This run uses the ASAP7 PDK with modified .lib files. The gates' delay, capacitance and power values were changed, so the results differ from those of the original ASAP7. The other PDK files (.lef, .gds, wire RC) are unchanged.

<file path="src/rtl/vram_fetch_responder.sv">
`default_nettype none
// ============================================================================
// Module   : vram_fetch_responder
// Function : Round-robin responder that serves three renderer fetch initiators
//            from one shared synchronous VRAM read port.
// Revision : 1.0  initial release
// ============================================================================
module vram_fetch_responder #(
    parameter int RD_LATENCY = 1
) (
    input  logic        clk,
    input  logic        rst,
    input  logic [15:0] l0_addr,
    input  logic [15:0] l1_addr,
    input  logic [15:0] spr_addr,
    input  logic        l0_strobe,
    input  logic        l1_strobe,
    input  logic        spr_strobe,
    output logic        l0_ack,
    output logic        l1_ack,
    output logic        spr_ack,
    output logic [31:0] l0_rddata,
    output logic [31:0] l1_rddata,
    output logic [31:0] spr_rddata,
    output logic [14:0] vram_addr,
    output logic        vram_rden,
    input  logic [31:0] vram_rddata
);

    // Stage 0 of the tag pipe is aligned with vram_rden; the last stage is
    // aligned with valid vram_rddata.
    localparam int c_DEPTH = RD_LATENCY + 1;

    function automatic logic [1:0] f_next(input logic [1:0] p);
        return (p == 2'd2) ? 2'd0 : p + 2'd1;
    endfunction

    logic [2:0]  w_strobe;
    logic [3:0]  w_eligible;
    logic [1:0]  w_scan;
    logic        w_grant_vld;
    logic [1:0]  w_grant_port;
    logic [2:0]  w_grant_oh;
    logic [14:0] w_grant_addr;
    logic        w_ret_vld;
    logic [1:0]  w_ret_port;
    logic [2:0]  w_ret_oh;
    logic [2:0]  w_ack_next;
    logic        w_unused_bit15;

    logic [2:0]         r_inflight;
    logic [2:0]         r_cancel;
    logic [2:0]         r_ack;
    logic [1:0]         r_last;
    logic               r_vram_rden;
    logic [14:0]        r_vram_addr;
    logic [c_DEPTH-1:0] r_tag_vld;
    logic [1:0]         r_tag_port [c_DEPTH];
    logic [31:0]        r_rddata   [3];

    assign w_strobe       = {spr_strobe, l1_strobe, l0_strobe};
    assign w_eligible     = {1'b0, w_strobe & ~r_inflight};
    assign w_unused_bit15 = l0_addr[15] ^ l1_addr[15] ^ spr_addr[15];

    always_comb begin
        w_grant_vld  = 1'b0;
        w_grant_port = r_last;
        w_scan       = r_last;
        for (int k = 0; k < 3; k++) begin
            w_scan = f_next(w_scan);
            if (!w_grant_vld && w_eligible[w_scan]) begin
                w_grant_vld  = 1'b1;
                w_grant_port = w_scan;
            end
        end
    end

    always_comb begin
        w_grant_addr = spr_addr[14:0];
        case (w_grant_port)
            2'd0:    w_grant_addr = l0_addr[14:0];
            2'd1:    w_grant_addr = l1_addr[14:0];
            default: w_grant_addr = spr_addr[14:0];
        endcase
    end

    assign w_grant_oh = w_grant_vld ? (3'b001 << w_grant_port) : 3'b000;

    always_ff @(posedge clk or posedge rst) begin
        if (rst) begin
            r_tag_vld <= '0;
            for (int k = 0; k < c_DEPTH; k++) begin
                r_tag_port[k] <= 2'd0;
            end
        end else begin
            r_tag_vld[0]  <= w_grant_vld;
            r_tag_port[0] <= w_grant_port;
            for (int k = 1; k < c_DEPTH; k++) begin
                r_tag_vld[k]  <= r_tag_vld[k-1];
                r_tag_port[k] <= r_tag_port[k-1];
            end
        end
    end

    assign w_ret_vld  = r_tag_vld[c_DEPTH-1];
    assign w_ret_port = r_tag_port[c_DEPTH-1];
    assign w_ret_oh   = w_ret_vld ? (3'b001 << w_ret_port) : 3'b000;

    // Strobe is judged at retire so the ack itself never depends on strobe.
    assign w_ack_next = w_ret_oh & ~r_cancel & w_strobe;

    always_ff @(posedge clk or posedge rst) begin
        if (rst) begin
            r_inflight  <= 3'b000;
            r_cancel    <= 3'b000;
            r_ack       <= 3'b000;
            r_last      <= 2'd2;
            r_vram_rden <= 1'b0;
            r_vram_addr <= '0;
        end else begin
            r_inflight  <= (r_inflight | w_grant_oh) & ~w_ret_oh;
            r_cancel    <= (r_cancel | (r_inflight & ~w_strobe)) & ~w_ret_oh;
            r_ack       <= w_ack_next;
            r_vram_rden <= w_grant_vld;
            if (w_grant_vld) begin
                r_last      <= w_grant_port;
                r_vram_addr <= w_grant_addr;
            end
        end
    end

    always_ff @(posedge clk or posedge rst) begin
        if (rst) begin
            for (int p = 0; p < 3; p++) begin
                r_rddata[p] <= '0;
            end
        end else begin
            for (int p = 0; p < 3; p++) begin
                if (w_ack_next[p]) begin
                    r_rddata[p] <= vram_rddata;
                end
            end
        end
    end

    assign l0_ack     = r_ack[0];
    assign l1_ack     = r_ack[1];
    assign spr_ack    = r_ack[2];
    assign l0_rddata  = r_rddata[0];
    assign l1_rddata  = r_rddata[1];
    assign spr_rddata = r_rddata[2];
    assign vram_addr  = r_vram_addr;
    assign vram_rden  = r_vram_rden;

endmodule
`default_nettype wire

</file>
<file path="config.mk">
export PLATFORM = asap7
export DESIGN_NAME = vram_fetch_responder
export DESIGN_NICKNAME = d
export VERILOG_FILES = /design/src/rtl/vram_fetch_responder.sv
export SDC_FILE = /design/constraint.sdc
export NUM_CORES = 1
export LEC_CHECK = 0
export ABC_AREA = 1
export BUFFER_PORTS_ARGS = -buffer_cell BUFx2_ASAP7_75t_R
export CAP_MARGIN = 20
export CORE_ASPECT_RATIO = 1.1
export CORE_MARGIN = 1
export CORE_UTILIZATION = 30
export CORNER = TC
export DETAILED_ROUTE_END_ITERATION = 16
export MAX_ROUTING_LAYER = M5
export PLACE_DENSITY = 0.59
export SYNTH_ARGS = -nofsm -noshare
export SYNTH_HDL_FRONTEND = slang
export SYNTH_SLANG_ARGS = --single-unit
export TC_NLDM_LIB_FILES = /design/modified/asap7sc7p5t_AO_RVT_TT_nldm_211120.lib /design/modified/asap7sc7p5t_INVBUF_RVT_TT_nldm_220122.lib /design/modified/asap7sc7p5t_OA_RVT_TT_nldm_211120.lib /design/modified/asap7sc7p5t_SIMPLE_RVT_TT_nldm_211120.lib /design/modified/asap7sc7p5t_SEQ_RVT_TT_nldm_220123.lib
</file>
<file path="constraint.sdc">
# times in ps, capacitances in fF
create_clock -name clk -period 2320 [get_ports clk]
set_clock_uncertainty 20 [all_clocks]
set_input_delay 696 -clock clk [delete_from_list [all_inputs] [get_ports clk]]
set_output_delay 696 -clock clk [all_outputs]
set_load 5 [all_outputs]
</file>
<file path="asap7_excerpts/config.mk">
# From asap7/config.mk (excerpt)
# The design's config.mk overrides what is set with ?=.
export DONT_USE_CELLS          = *x1p*_ASAP7* *xp*_ASAP7*
export DONT_USE_CELLS          += SDF* ICG*
export IO_PLACER_H             ?= M4
export IO_PLACER_V             ?= M5
export MIN_ROUTING_LAYER       ?= M2
export MIN_CLK_ROUTING_LAYER   ?= M4
export MAX_ROUTING_LAYER       ?= M7
</file>
<file path="asap7_excerpts/tech.lef">
# From asap7/lef/asap7_tech_1x_201209.lef (excerpt)
LAYER M1
  TYPE ROUTING ;
  DIRECTION VERTICAL ;
  PITCH 0.036 ;
  WIDTH 0.018 ;
END M1
LAYER M2
  TYPE ROUTING ;
  DIRECTION HORIZONTAL ;
  WIDTH 0.018 ;
  PITCH 0.045 0.036 ;
END M2
LAYER M3
  TYPE ROUTING ;
  DIRECTION VERTICAL ;
  PITCH 0.036 ;
  WIDTH 0.018 ;
END M3
LAYER M4
  TYPE ROUTING ;
  DIRECTION HORIZONTAL ;
  PITCH 0.048 ;
  WIDTH 0.024 ;
END M4
LAYER M5
  TYPE ROUTING ;
  DIRECTION VERTICAL ;
  PITCH 0.048 ;
  WIDTH 0.024 ;
END M5
LAYER M6
  TYPE ROUTING ;
  DIRECTION HORIZONTAL ;
  PITCH 0.064 ;
  WIDTH 0.032 ;
END M6
LAYER M7
  TYPE ROUTING ;
  DIRECTION VERTICAL ;
  PITCH 0.064 ;
  WIDTH 0.032 ;
  TYPE ROUTING ;
  DIRECTION VERTICAL ;
END M7
# From asap7/lef/asap7sc7p5t_28_R_1x_220121a.lef (excerpt)
SITE asap7sc7p5t
  CLASS CORE ;
  SIZE 0.054 BY 0.270 ;
END asap7sc7p5t
</file>
<file path="asap7_excerpts/setRC.tcl">
# From asap7/setRC.tcl (excerpt)
# Resistance in kohm and capacitance in fF, per um of wire. Final timing uses extracted values instead.
set_layer_rc -layer M2 -resistance 4.62311E-02 -capacitance 1.84542E-01
set_layer_rc -layer M3 -resistance 3.63251E-02 -capacitance 1.53955E-01
set_layer_rc -layer M4 -resistance 2.03083E-02 -capacitance 1.89434E-01
set_layer_rc -layer M5 -resistance 1.93005E-02 -capacitance 1.71593E-01
set_layer_rc -layer M6 -resistance 1.18619E-02 -capacitance 1.76146E-01
set_layer_rc -layer M7 -resistance 1.25311E-02 -capacitance 1.47030E-01
set_wire_rc -signal -resistance 3.23151E-02 -capacitance 1.73323E-01
set_wire_rc -clock -resistance 5.13971E-02 -capacitance 1.44549E-01
</file>
<file path="asap7_excerpts/modified/cells.lib">
/* modified .lib (not the original values) */
/* An excerpt, not the whole library; the values are the modified ones that the flow read. It holds,
   for a selection of cell families, the type with the most total area after synthesis (run 1). Some
   cells of the worst setup path after layout (run 1) are included. Delay tables are given for some
   arcs of that path, cut to the rows and columns near its slews and loads. Of an arc's conditions,
   only those that set its delay on the path are kept. The other tables are samples, cut to their
   first index points. Units and nominal conditions, the same in each file, are given once.
   Everything else is left out. */
/* /design/modified/asap7sc7p5t_AO_RVT_TT_nldm_211120.lib (modified) */
library (asap7sc7p5t_AO_RVT_TT_nldm_211120) {
  delay_model : table_lookup;
  capacitive_load_unit (1,ff);
  leakage_power_unit : "1pW";
  time_unit : "1ps";
  voltage_unit : "1V";
  input_threshold_pct_fall : 50;
  input_threshold_pct_rise : 50;
  nom_voltage : 0.7;
  output_threshold_pct_fall : 50;
  output_threshold_pct_rise : 50;
  slew_lower_threshold_pct_fall : 10;
  slew_lower_threshold_pct_rise : 10;
  slew_upper_threshold_pct_fall : 90;
  slew_upper_threshold_pct_rise : 90;
  lu_table_template (delay_template_7x7_x1) {
    variable_1 : input_net_transition;
    variable_2 : total_output_net_capacitance;
  }
  power_lut_template (power_template_7x7_x1) {
    variable_1 : input_transition_time;
    variable_2 : total_output_net_capacitance;
  }
  cell (AO21x1_ASAP7_75t_R) {
    area : 0.08748;
    leakage_power () {
      value : 64.3065;
    }
    pin (Y) {
      direction : output;
      function : "(A1 * A2) + (B)";
      max_capacitance : 46.08;
      timing () {
        related_pin : "B";
        timing_sense : positive_unate;
        timing_type : combinational;
        when : "(!A1 * A2)";
        cell_rise (delay_template_7x7_x1) {
          index_1 ("5, 10, 20, 40");
          index_2 ("0.72, 1.44, 2.88");
          values ( \
            "13.4764, 16.4994, 22.2209", \
            "15.2043, 18.2332, 23.9684", \
            "18.1133, 21.1514, 26.8984", \
            "22.177, 25.2633, 31.0721" \
          );
        }
      }
      internal_power () {
        related_pin : "B";
        when : "(!A1 * !A2)";
        rise_power (power_template_7x7_x1) {
          index_1 ("5, 10, 20");
          index_2 ("0.72, 1.44");
          values ( \
            "0.102083, 0.106177", \
            "0.0978811, 0.101744", \
            "0.0937644, 0.0970203" \
          );
        }
      }
    }
    pin (A1) {
      direction : input;
      capacitance : 0.606067;
      rise_capacitance : 0.606067;
      fall_capacitance : 0.596752;
    }
    pin (A2) {
      direction : input;
      capacitance : 0.621322;
      rise_capacitance : 0.621322;
      fall_capacitance : 0.620875;
    }
    pin (B) {
      direction : input;
      capacitance : 0.622103;
      rise_capacitance : 0.615316;
      fall_capacitance : 0.622103;
    }
  }
}
/* /design/modified/asap7sc7p5t_INVBUF_RVT_TT_nldm_220122.lib (modified) */
library (asap7sc7p5t_INVBUF_RVT_TT_nldm_211120) {
  lu_table_template (delay_template_7x7_x1) {
    variable_1 : input_net_transition;
    variable_2 : total_output_net_capacitance;
  }
  cell (BUFx2_ASAP7_75t_R) {
    area : 0.0729;
    leakage_power () {
      value : 117.326;
    }
    pin (Y) {
      direction : output;
      function : "A";
      max_capacitance : 92.16;
    }
    pin (A) {
      direction : input;
      capacitance : 0.603735;
      rise_capacitance : 0.603735;
      fall_capacitance : 0.60368;
    }
  }
  cell (BUFx3_ASAP7_75t_R) {
    area : 0.08748;
    pin (Y) {
      direction : output;
      function : "A";
      max_capacitance : 92.16;
      timing () {
        related_pin : "A";
        timing_sense : positive_unate;
        timing_type : combinational;
        cell_fall (delay_template_7x7_x1) {
          index_1 ("10, 20");
          index_2 ("11.52, 23.04, 46.08, 92.16");
          values ( \
            "28.8265, 40.635, 63.9519, 110.422", \
            "32.0628, 43.8605, 67.1528, 113.619" \
          );
        }
      }
    }
    pin (A) {
      direction : input;
      capacitance : 0.711437;
      rise_capacitance : 0.711437;
      fall_capacitance : 0.71141;
    }
  }
  cell (INVx1_ASAP7_75t_R) {
    area : 0.04374;
    leakage_power () {
      value : 48.0893;
    }
    pin (Y) {
      direction : output;
      function : "!A";
      max_capacitance : 46.08;
    }
    pin (A) {
      direction : input;
      capacitance : 0.533138;
      rise_capacitance : 0.533138;
      fall_capacitance : 0.532896;
    }
  }
  cell (INVx2_ASAP7_75t_R) {
    area : 0.05832;
    pin (Y) {
      direction : output;
      function : "!A";
      max_capacitance : 92.16;
      timing () {
        related_pin : "A";
        timing_sense : negative_unate;
        timing_type : combinational;
        cell_rise (delay_template_7x7_x1) {
          index_1 ("40, 80");
          index_2 ("23.04, 46.08");
          values ( \
            "85.1856, 147.385", \
            "106.145, 168.326" \
          );
        }
      }
    }
    pin (A) {
      direction : input;
      capacitance : 1.02582;
      rise_capacitance : 1.02582;
      fall_capacitance : 1.02478;
    }
  }
}
/* /design/modified/asap7sc7p5t_OA_RVT_TT_nldm_211120.lib (modified) */
library (asap7sc7p5t_OA_RVT_TT_nldm_211120) {
  lu_table_template (delay_template_7x7_x1) {
    variable_1 : input_net_transition;
    variable_2 : total_output_net_capacitance;
  }
  cell (OAI21x1_ASAP7_75t_R) {
    area : 0.11664;
    leakage_power () {
      value : 106.465;
    }
    pin (Y) {
      direction : output;
      function : "(!A1 * !A2) + (!B)";
      max_capacitance : 46.08;
      timing () {
        related_pin : "A1";
        timing_sense : negative_unate;
        timing_type : combinational;
        cell_rise (delay_template_7x7_x1) {
          index_1 ("5, 10");
          index_2 ("0.72, 1.44");
          values ( \
            "8.57523, 10.9406", \
            "9.83434, 12.2234" \
          );
        }
      }
    }
    pin (A1) {
      direction : input;
      capacitance : 0.8343;
      rise_capacitance : 0.8343;
      fall_capacitance : 0.822788;
    }
    pin (A2) {
      direction : input;
      capacitance : 0.714373;
      rise_capacitance : 0.714373;
      fall_capacitance : 0.714317;
    }
    pin (B) {
      direction : input;
      capacitance : 0.938018;
      rise_capacitance : 0.936413;
      fall_capacitance : 0.938018;
    }
  }
}
/* /design/modified/asap7sc7p5t_SIMPLE_RVT_TT_nldm_211120.lib (modified) */
library (asap7sc7p5t_SIMPLE_RVT_TT_nldm_211120) {
  lu_table_template (delay_template_7x7_x1) {
    variable_1 : input_net_transition;
    variable_2 : total_output_net_capacitance;
  }
  power_lut_template (power_template_7x7_x1) {
    variable_1 : input_transition_time;
    variable_2 : total_output_net_capacitance;
  }
  cell (AND2x2_ASAP7_75t_R) {
    area : 0.08748;
    leakage_power () {
      value : 110.842;
    }
    pin (Y) {
      direction : output;
      function : "(A * B)";
      max_capacitance : 92.16;
      timing () {
        related_pin : "B";
        timing_sense : positive_unate;
        timing_type : combinational;
        cell_rise (delay_template_7x7_x1) {
          index_1 ("160, 320");
          index_2 ("1.44, 2.88");
          values ( \
            "55.5343, 60.3828", \
            "68.8537, 74.3781" \
          );
        }
      }
      internal_power () {
        related_pin : "B";
        rise_power (power_template_7x7_x1) {
          index_1 ("5, 10");
          index_2 ("1.44, 2.88, 5.76");
          values ( \
            "0.176848, 0.184854, 0.193052", \
            "0.173432, 0.181351, 0.189737" \
          );
        }
      }
    }
    pin (A) {
      direction : input;
      capacitance : 0.43016;
      rise_capacitance : 0.43016;
      fall_capacitance : 0.418392;
    }
    pin (B) {
      direction : input;
      capacitance : 0.468427;
      rise_capacitance : 0.468162;
      fall_capacitance : 0.468427;
    }
  }
  cell (NAND2x1_ASAP7_75t_R) {
    area : 0.08748;
    leakage_power () {
      value : 84.849;
    }
    pin (Y) {
      direction : output;
      function : "(!A) + (!B)";
      max_capacitance : 46.08;
      timing () {
        related_pin : "A";
        timing_sense : negative_unate;
        timing_type : combinational;
        cell_rise (delay_template_7x7_x1) {
          index_1 ("5, 10");
          index_2 ("0.72, 1.44");
          values ( \
            "9.23562, 11.8738", \
            "10.7623, 13.4871" \
          );
        }
      }
    }
    pin (A) {
      direction : input;
      capacitance : 1.0991;
      rise_capacitance : 1.0991;
      fall_capacitance : 1.05891;
    }
    pin (B) {
      direction : input;
      capacitance : 1.09927;
      rise_capacitance : 1.09762;
      fall_capacitance : 1.09927;
    }
  }
  cell (NOR2x1_ASAP7_75t_R) {
    area : 0.08748;
    leakage_power () {
      value : 67.2915;
    }
    pin (Y) {
      direction : output;
      function : "(!A * !B)";
      max_capacitance : 46.08;
      timing () {
        related_pin : "A";
        timing_sense : negative_unate;
        timing_type : combinational;
        cell_rise (delay_template_7x7_x1) {
          index_1 ("5, 10");
          index_2 ("0.72, 1.44, 2.88");
          values ( \
            "13.4844, 17.5607, 25.5911", \
            "15.669, 19.7775, 27.8496" \
          );
        }
      }
    }
    pin (A) {
      direction : input;
      capacitance : 0.89121;
      rise_capacitance : 0.857731;
      fall_capacitance : 0.89121;
    }
    pin (B) {
      direction : input;
      capacitance : 0.90529;
      rise_capacitance : 0.90529;
      fall_capacitance : 0.903092;
    }
  }
  cell (OR3x1_ASAP7_75t_R) {
    area : 0.08748;
    leakage_power () {
      value : 74.0899;
    }
    pin (Y) {
      direction : output;
      function : "(A) + (B) + (C)";
      max_capacitance : 46.08;
      timing () {
        related_pin : "C";
        timing_sense : positive_unate;
        timing_type : combinational;
        cell_fall (delay_template_7x7_x1) {
          index_1 ("5, 10, 20, 40");
          index_2 ("0.72, 1.44");
          values ( \
            "32.4343, 36.5814", \
            "33.7258, 37.8981", \
            "36.1485, 40.315", \
            "40.4265, 44.634" \
          );
        }
      }
    }
    pin (A) {
      direction : input;
      capacitance : 0.567849;
      rise_capacitance : 0.567849;
      fall_capacitance : 0.565836;
    }
    pin (B) {
      direction : input;
      capacitance : 0.53094;
      rise_capacitance : 0.520073;
      fall_capacitance : 0.53094;
    }
    pin (C) {
      direction : input;
      capacitance : 0.531214;
      rise_capacitance : 0.519334;
      fall_capacitance : 0.531214;
    }
  }
  cell (TIEHIx1_ASAP7_75t_R) {
    area : 0.04374;
    leakage_power () {
      value : 0.464721;
    }
    pin (H) {
      direction : output;
      function : "1";
    }
  }
}
/* /design/modified/asap7sc7p5t_SEQ_RVT_TT_nldm_220123.lib (modified) */
library (asap7sc7p5t_SEQ_RVT_TT_nldm_220123) {
  lu_table_template (delay_template_7x7) {
    variable_1 : input_net_transition;
    variable_2 : total_output_net_capacitance;
  }
  power_lut_template (passive_power_template_7x1) {
    variable_1 : input_transition_time;
  }
  cell (DFFASRHQNx1_ASAP7_75t_R) {
    area : 0.37908;
    leakage_power () {
      value : 242.386;
    }
    pin (QN) {
      direction : output;
      function : "IQN";
      max_capacitance : 46.08;
      timing () {
        related_pin : "CLK";
        timing_sense : non_unate;
        timing_type : rising_edge;
        cell_rise (delay_template_7x7) {
          index_1 ("5, 10, 20");
          index_2 ("0.72, 1.44, 2.88");
          values ( \
            "64.1075, 70.5907, 81.252", \
            "66.2634, 72.7445, 83.413", \
            "70.4576, 76.9604, 87.6174" \
          );
        }
      }
    }
    pin (CLK) {
      direction : input;
      capacitance : 0.50456;
      rise_capacitance : 0.50456;
      fall_capacitance : 0.502595;
      internal_power () {
        when : "(!D * !RESETN * !SETN * !QN)";
        rise_power (passive_power_template_7x1) {
          index_1 ("5, 10");
          values ( \
            "0.280365, 0.277313" \
          );
        }
      }
    }
    pin (D) {
      direction : input;
      capacitance : 0.61223;
      rise_capacitance : 0.61223;
      fall_capacitance : 0.609043;
    }
    pin (RESETN) {
      direction : input;
      capacitance : 0.806371;
      rise_capacitance : 0.806371;
      fall_capacitance : 0.803683;
    }
    pin (SETN) {
      direction : input;
      capacitance : 1.1766;
      rise_capacitance : 1.17419;
      fall_capacitance : 1.1766;
    }
    ff (IQN,IQNN) {
      clear : "!SETN";
      clocked_on : "CLK";
      next_state : "!D";
      preset : "!RESETN";
    }
  }
}
</file>
# results with the modified .lib
; ---- The excerpt's cells in the synthesized netlist (run 1)
[synth_cells_by_type]
columns = lib_cell, count, area_um2
row1 = DFFASRHQNx1, 128, 48.522
row2 = AO21x1, 99, 8.661
row3 = AND2x2, 97, 8.486
row4 = INVx1, 176, 7.698
row5 = OAI21x1, 54, 6.299
row6 = NAND2x1, 24, 2.100
row7 = OR3x1, 21, 1.837
row8 = BUFx2, 22, 1.604
row9 = INVx2, 17, 0.991
row10 = NOR2x1, 6, 0.525
row11 = BUFx3, 3, 0.262
row12 = TIEHIx1, 1, 0.044
row13 = other types (13), 29, 4.126
row14 = total, 677, 91.154

; ---- Slew, load and delay along the final worst setup path (run 1)
; Extracted parasitics: loads include the wires, and delays are computed at the effective capacitance, not at the whole load.
[layout_path_start]
path_type = in2reg
input_arrival_ps = 696.0
[layout_path_arcs]
columns = lib_cell, pins, edges, wire_delay_in_ps, in_slew_ps, fanout, load_fF, cell_delay_ps
row1 = BUFx2, A to Y, rise to rise, 0.1, 0.3, 2, 2.95, 17.6
row2 = INVx1, A to Y, rise to fall, 0.2, 16.0, 2, 1.29, 15.7
row3 = OR3x1, C to Y, fall to fall, 0.1, 17.5, 1, 0.74, 35.6
row4 = BUFx3, A to Y, fall to fall, 0.0, 14.2, 33, 30.70, 46.2
row5 = INVx2, A to Y, fall to rise, 1.8, 75.7, 33, 26.58, 108.4
row6 = AND2x2, B to Y, rise to rise, 13.1, 186.4, 1, 0.71, 55.2
row7 = AO21x1, B to Y, rise to rise, 0.1, 17.6, 1, 0.72, 17.4
[layout_capture]
t_arrival_ps = 1007.5
required_time_ps = 2351.1
setup_slack_ps = 1343.6

# results with the modified .lib
==> flow_metrics.env, run 1 <==
export IMPL_grt_pass1_vias=6174
export IMPL_synth_comb_area_leader="compound AO/OA/AOI/OAI gates"
export IMPL_critPathLaunch="spr_strobe"
export IMPL_netlist_area_um2=91.15
export IMPL_path_class="in -> reg"
export IMPL_reg2reg_from="w_ret_port[0]"
export IMPL_slew_violations=0
export IMPL_postCtsSetupBuffers=0
export IMPL_tightest_slew_ps=187.1
export IMPL_area_growth_pct=28.97
export IMPL_layout_cells_non_filler=1142
export IMPL_via_count=6455
export IMPL_ant_nets=0
export IMPL_max_vdd_ir_drop_uv=1293
export IMPL_synth_xor_area_share_pct=0
export IMPL_dieArea_um2=377.7
export IMPL_cp_end_kind="register"
export IMPL_postSynthAreaPerCell_um2=0.1346
export IMPL_crit_arrival_ps=1008
export IMPL_grt_overflow=0
export IMPL_fp_dieH_um=20.28
export IMPL_synthAdderAreaFrac_pct=0
export IMPL_cp_max_fo=33
export IMPL_initial_utilization_pct=30.40
export IMPL_relSlewSlack_pct=41.54
export IMPL_swShare_pct=46.70
export IMPL_core_area_um2=299.9
export IMPL_p_seq_share_pct=32.6
export IMPL_critPathRequiredTime_ps=2351
export IMPL_ys_flop_type="DFFASRHQNx1"
export IMPL_die_w_um=18.62
export IMPL_utilization_pct=39.20
export IMPL_dpl_instance_area_um2=113.1
export IMPL_synth_warnings=1
export IMPL_grt_max_degree=63
export IMPL_intPower_w=0.0002034
export IMPL_hp_start="r_tag_port[2]"
export IMPL_setup_viol=0
export IMPL_status="complete, no violations"
export IMPL_syn_inst=677
export IMPL_synth_most_common_cell="INVx1"
export IMPL_gp_congestion=0.5681
export IMPL_cts_hold_buffers=0
export IMPL_synth_compound_area_share_pct=17.47
export IMPL_cts_buffer_depth=2
export IMPL_synth_simple_area_share_pct=16.87
export IMPL_drt_pass1_iter_count=4
export IMPL_layout_nets=1082
export IMPL_final_area_um2=117.6
export IMPL_diodes=0
export IMPL_synth_cell_types=25
export IMPL_grt_use_total_pct=9.023
export IMPL_fmax_mhz=1024
export IMPL_use_m4_pct=3.701
export IMPL_grt_pass1_wl_mm=3.250
export IMPL_fin_crit_sh_pct=42.09
export IMPL_synthTopCellsByArea="DFFASRHQNx1 53%, AO21x1 9.5%, AND2x2 9.3%, INVx1 8.4%, OAI21x1 6.9%"
export IMPL_nFillCells=1523
export IMPL_clockRootBuffer="BUFx4"
export IMPL_drive_gt1_share_pct=36.01
export IMPL_start_kind="input pin"
export IMPL_leakagePower_nw=65.10
export IMPL_clock_latency_ps=81
export IMPL_rsz0062_at_grt="false"
export IMPL_yosysTopAreaCell="DFFASRHQNx1"
export IMPL_num_rows=67
export IMPL_dpl_hpwl_mm=1.479
export IMPL_via_per_inst=5.652
export IMPL_drv_cap=0
export IMPL_wirelength_mm=2.104
export IMPL_ys_seq_elements=128
export IMPL_pwr_density_cell_nw_per_um2=3247
export IMPL_cts_resized_gates=0
export IMPL_drc=0
export IMPL_ys_async_sr_fraction_pct=100.0
export IMPL_drt_initial_drc_count=170
export IMPL_use_m2_pct=15.29
export IMPL_crit_chain="BUFx2, INVx1, OR3x1, BUFx3, INVx2, AND2x2, AO21x1"
export IMPL_p_sw_w=0.0001783
export IMPL_layout_min_cycle_time_ps=976.4
export IMPL_cpMaxStageDelayCell="INVx2"
export IMPL_cts_max_level=4
export IMPL_pwr_share_comb_pct=52.6
export IMPL_tns_ps=0
export IMPL_cts_sinks=128
export IMPL_synthTopCellsByCount="176 x INVx1, 128 x DFFASRHQNx1, 99 x AO21x1, 97 x AND2x2, 54 x OAI21x1"
export IMPL_cts_tree="done"
export IMPL_top_level_ports=200
export IMPL_hold_class="reg -> reg"
export IMPL_synth_top_area_share_pct=53.23
export IMPL_routedWlPerCell_um=1.842
export IMPL_ys_seq_area_share_pct=53.23
export IMPL_hold_violations=0
export IMPL_slowest_delay_ps=108
export IMPL_dp_cells=1112
export IMPL_grtUsagem3_pct=12.96
export IMPL_grt_busiest_layer="M2"
export IMPL_cts_buffers=17
export IMPL_io_buffers=196
export IMPL_clock_power_share_pct=14.7
export IMPL_cts_clk_slew_worst_paths_ps=15
==> routing by layer <==
layer  share of wire (%)  wire length (um)
M2                    39               819
M3                    45               942
M4                    12               244
M5                   4.6                97
M6                     0                 0
M7                     0                 0
==> layout by cell type (no fill, tap or decap), types with 16 or more instances in the layout <==
cell type	count
BUFx2	196
OAI21x1	54
BUFx10	16
AO21x1	99
INVx1	175
INVx2	18
AND2x2	97
NAND2x1	24
DFFASRHQNx1	128
TIEHIx1	128
OR3x1	21
==> power by group through the flow <==
stage | logic [W] | clock network, W | registers, W
global route | 0.000213 | 0.0000595 | 0.000126
finish | 0.000201 | 0.0000563 | 0.000125
detailed placement | 0.000203 | 0 | 0.000126
global placement | 0.000202 | 0 | 0.000126
CTS | 0.000204 | 0.0000572 | 0.000125
floorplan | 0.000162 | 0 | 0.000125
==> through the flow <==
step	setup slack (ps)	power (W)	hold slack, ps
floorplan	834.6	0.0002874	40.71
global placement	1254	0.0003283	40.82
detailed placement	1255	0.0003293	41.51
CTS	1336	0.0003857	36.90
global route	1326	0.0003987	37.78
finish	1344	0.0003817	36.77
==> layout make-up <==
cell class                 count  area [um2]  area share (%)
clock buffer                  17       3.368           2.865
tap                          134       3.907           3.324
sequential                   128       48.52           41.27
multi-input combinational    324       31.30           26.63
tie                          128       5.599           4.762
timing repair buffer         201       14.73           12.53
clock inverter                13       1.079          0.9178
inverter                     197       9.054           7.702
==> flip-flops by register name, indices dropped and copies added (netlist names) <==
register / count
spr_rddata: 32
r_tag_port: 2
r_last: 2
l1_rddata: 32
r_cancel: 3
l0_rddata: 32
w_ret_port: 2
r_inflight: 3
r_tag_vld: 2
r_ack: 3
vram_addr: 15
==> path summary, 6_finish.rpt <==
check                                 end  slack [ps]  depth (start not counted)
setup / recovery           spr_rddata[14]        1344                          7
hold / removal              w_ret_port[0]          37                          1
setup reg to reg           spr_rddata[14]        1859                          7
hold reg to reg             w_ret_port[0]          37                          1
max in group asynchronous       r_last[1]        1505                          3
min in group asynchronous   l1_rddata[20]         602                          2
==> kinds of logic (layout without fill, tap and decap cells) <==
group | after synthesis | count (layout)
AOI/OAI and AO/OA | 161 | 161
buffers and inverters | 224 | 428
DFF | 128 | 128
other | 1 | 128
and+or+nand+nor | 163 | 163
==> worst max-delay path: cells and delay by family <==
| kind | cells | cell delay, ps |
|---|---|---|
| and+or+nand+nor | 2 | 91 |
| AOI/OAI and AO/OA | 1 | 17 |
| buffers and inverters | 4 | 188 |
Note: power is estimated with default switching activity, not from simulation.
==> inputs of run 2 (changes only) <==
PLACE_DENSITY = 0.61   (was 0.59)
clock period = 793 ps   (was 2320 ps; I/O delays follow)
# results with the modified .lib
==> flow_metrics.env, run 2 (synthesized netlist as in run 1, its figures left out) <==
export IMPL_status="complete, no violations"
export IMPL_die_w_um=18.62
export IMPL_setup_ws_ps=280.6
export IMPL_hp_start="r_tag_port[3]"
export IMPL_dieArea_um2=377.7
export IMPL_drt_initial_drc_count=139
export IMPL_slowest_delay_ps=104
export IMPL_leakagePower_nw=65.13
export IMPL_io_buffers=196
export IMPL_relSlewSlack_pct=24.49
export IMPL_r2r_cells=7
export IMPL_setup_viol=0
export IMPL_core_area_um2=299.9
export IMPL_clockRootBuffer="BUFx4"
export IMPL_cts_sinks=128
export IMPL_cp_max_fo=33
export IMPL_crit_family="buffers and inverters"
export IMPL_num_rows=67
export IMPL_r2r_end="spr_rddata[22]"
export IMPL_cts_buffers=17
export IMPL_cts_max_level=4
export IMPL_cpMaxStageDelayCell="INVx2"
export IMPL_tightest_slew_ps=241.6
export IMPL_routedWlPerCell_um=1.810
export IMPL_postCtsSetupBuffers=0
export IMPL_dr_wl_m3_um=922
export IMPL_final_area_um2=117.6
export IMPL_crit_arrival_ps=543
export IMPL_cts_hold_buffers=0
export IMPL_ant_nets=0
export IMPL_via_count=6406
export IMPL_crit_chain="BUFx2, INVx1, OR3x1, BUFx3, INVx2, AND2x2, AO21x1"
export IMPL_hold_end="w_ret_port[1]"
export IMPL_tns_ps=0
export IMPL_wl_m2_um=798
export IMPL_drive_gt1_share_pct=35.71
export IMPL_slew_violations=0
export IMPL_hold_class="reg -> reg"
export IMPL_gp_congestion=0.5787
export IMPL_grt_use_total_pct=8.945
export IMPL_dpl_instance_area_um2=113.1
export IMPL_cts_resized_gates=0
export IMPL_preCtsSetupSlack_ps=192.3
export IMPL_rsz0062_at_grt="false"
export IMPL_grt_overflow=0
export IMPL_grt_max_degree=88
export IMPL_path_class="in -> reg"
export IMPL_reg2reg_from="w_ret_port[0]"
export IMPL_cp_end_kind="register"
export IMPL_drc=0
export IMPL_wirelength_mm=2.067
export IMPL_critPathRequiredTime_ps=824
export IMPL_final_common_cell="BUFx2"
export IMPL_diodes=0
export IMPL_cts_tree="done"
export IMPL_hold_slack_ps=36.09
export IMPL_fmax_mhz=1951
export IMPL_fp_dieH_um=20.28
export IMPL_hold_violations=0
export IMPL_grt_pass1_wl_mm=3.221
export IMPL_drv_cap=0
export IMPL_utilization_pct=39.20
export IMPL_r2r_slack_ps=337
export IMPL_path_buf_inv=4
export IMPL_top_level_ports=200
export IMPL_max_vdd_ir_drop_uv=3064
export IMPL_final_cell_mix="196 x BUFx2, 178 x INVx1, 128 x DFFASRHQNx1, 128 x TIEHIx1, 99 x AO21x1"
export IMPL_area_growth_pct=28.98
export IMPL_layout_nets=1081
export IMPL_hold_depth=1
export IMPL_fin_crit_sh_pct=64.62
export IMPL_initial_utilization_pct=30.40
export IMPL_cts_clk_slew_worst_paths_ps=14
export IMPL_wl_m4_um=254
export IMPL_dpl_hpwl_mm=1.466
export IMPL_cts_buffer_depth=2
export IMPL_clock_latency_ps=82
export IMPL_pwr_density_cell_nw_per_um2=9487
export IMPL_via_per_inst=5.609
export IMPL_layout_min_cycle_time_ps=512.4
export IMPL_drt_pass1_iter_count=4
export IMPL_grt_pass1_vias=6110
export IMPL_start_kind="input pin"
==> run 2: through the flow <==
stage / cells / power [W]
after detailed placement: 1111 / 0.0009628
after floorplan: 804 / 0.0008396
final: 1142 / 0.001115
after CTS: 1142 / 0.001128
after global placement: 1111 / 0.0009598
after global routing: 1142 / 0.001166
==> run 2: metal layers <==
layer	track usage [%]	vias to the layer above	share of wire (%)
M7	-	-	0
M3	12.84	378	45
M1	-	2518	-
M5	2.332	0	4.4
M2	15.13	3414	39
M4	3.669	96	12
M6	-	0	0
==> run 2: worst max path at each step <==
stage,cells after the start,end,from,slack [ps]
floorplan,1,r_last[1],rst,149
global placement,7,spr_rddata[22],spr_strobe,192
detailed placement,7,spr_rddata[24],spr_strobe,192
CTS,7,spr_rddata[22],spr_strobe,275
global route,7,spr_rddata[22],spr_strobe,262
finish,7,l0_rddata[19],l0_strobe,281
==> run 2: power breakdown <==
group	total, W	switching (W)	internal [W]
clock	0.000163	0.0000846	0.0000788
combinational	0.000588	0.000407	0.000181
sequential	0.000364	0.0000283	0.000336
total	0.00112	0.000520	0.000595
==> run 2: layout make-up <==
type | count | area [um2]
clock buffer | 17 | 3.368
clock inverter | 14 | 1.108
fill | 1502 | 182.3
inverter | 197 | 9.069
multi-input combinational | 324 | 31.30
sequential | 128 | 48.52
tap | 134 | 3.907
tie | 128 | 5.599
timing repair buffer | 200 | 14.70
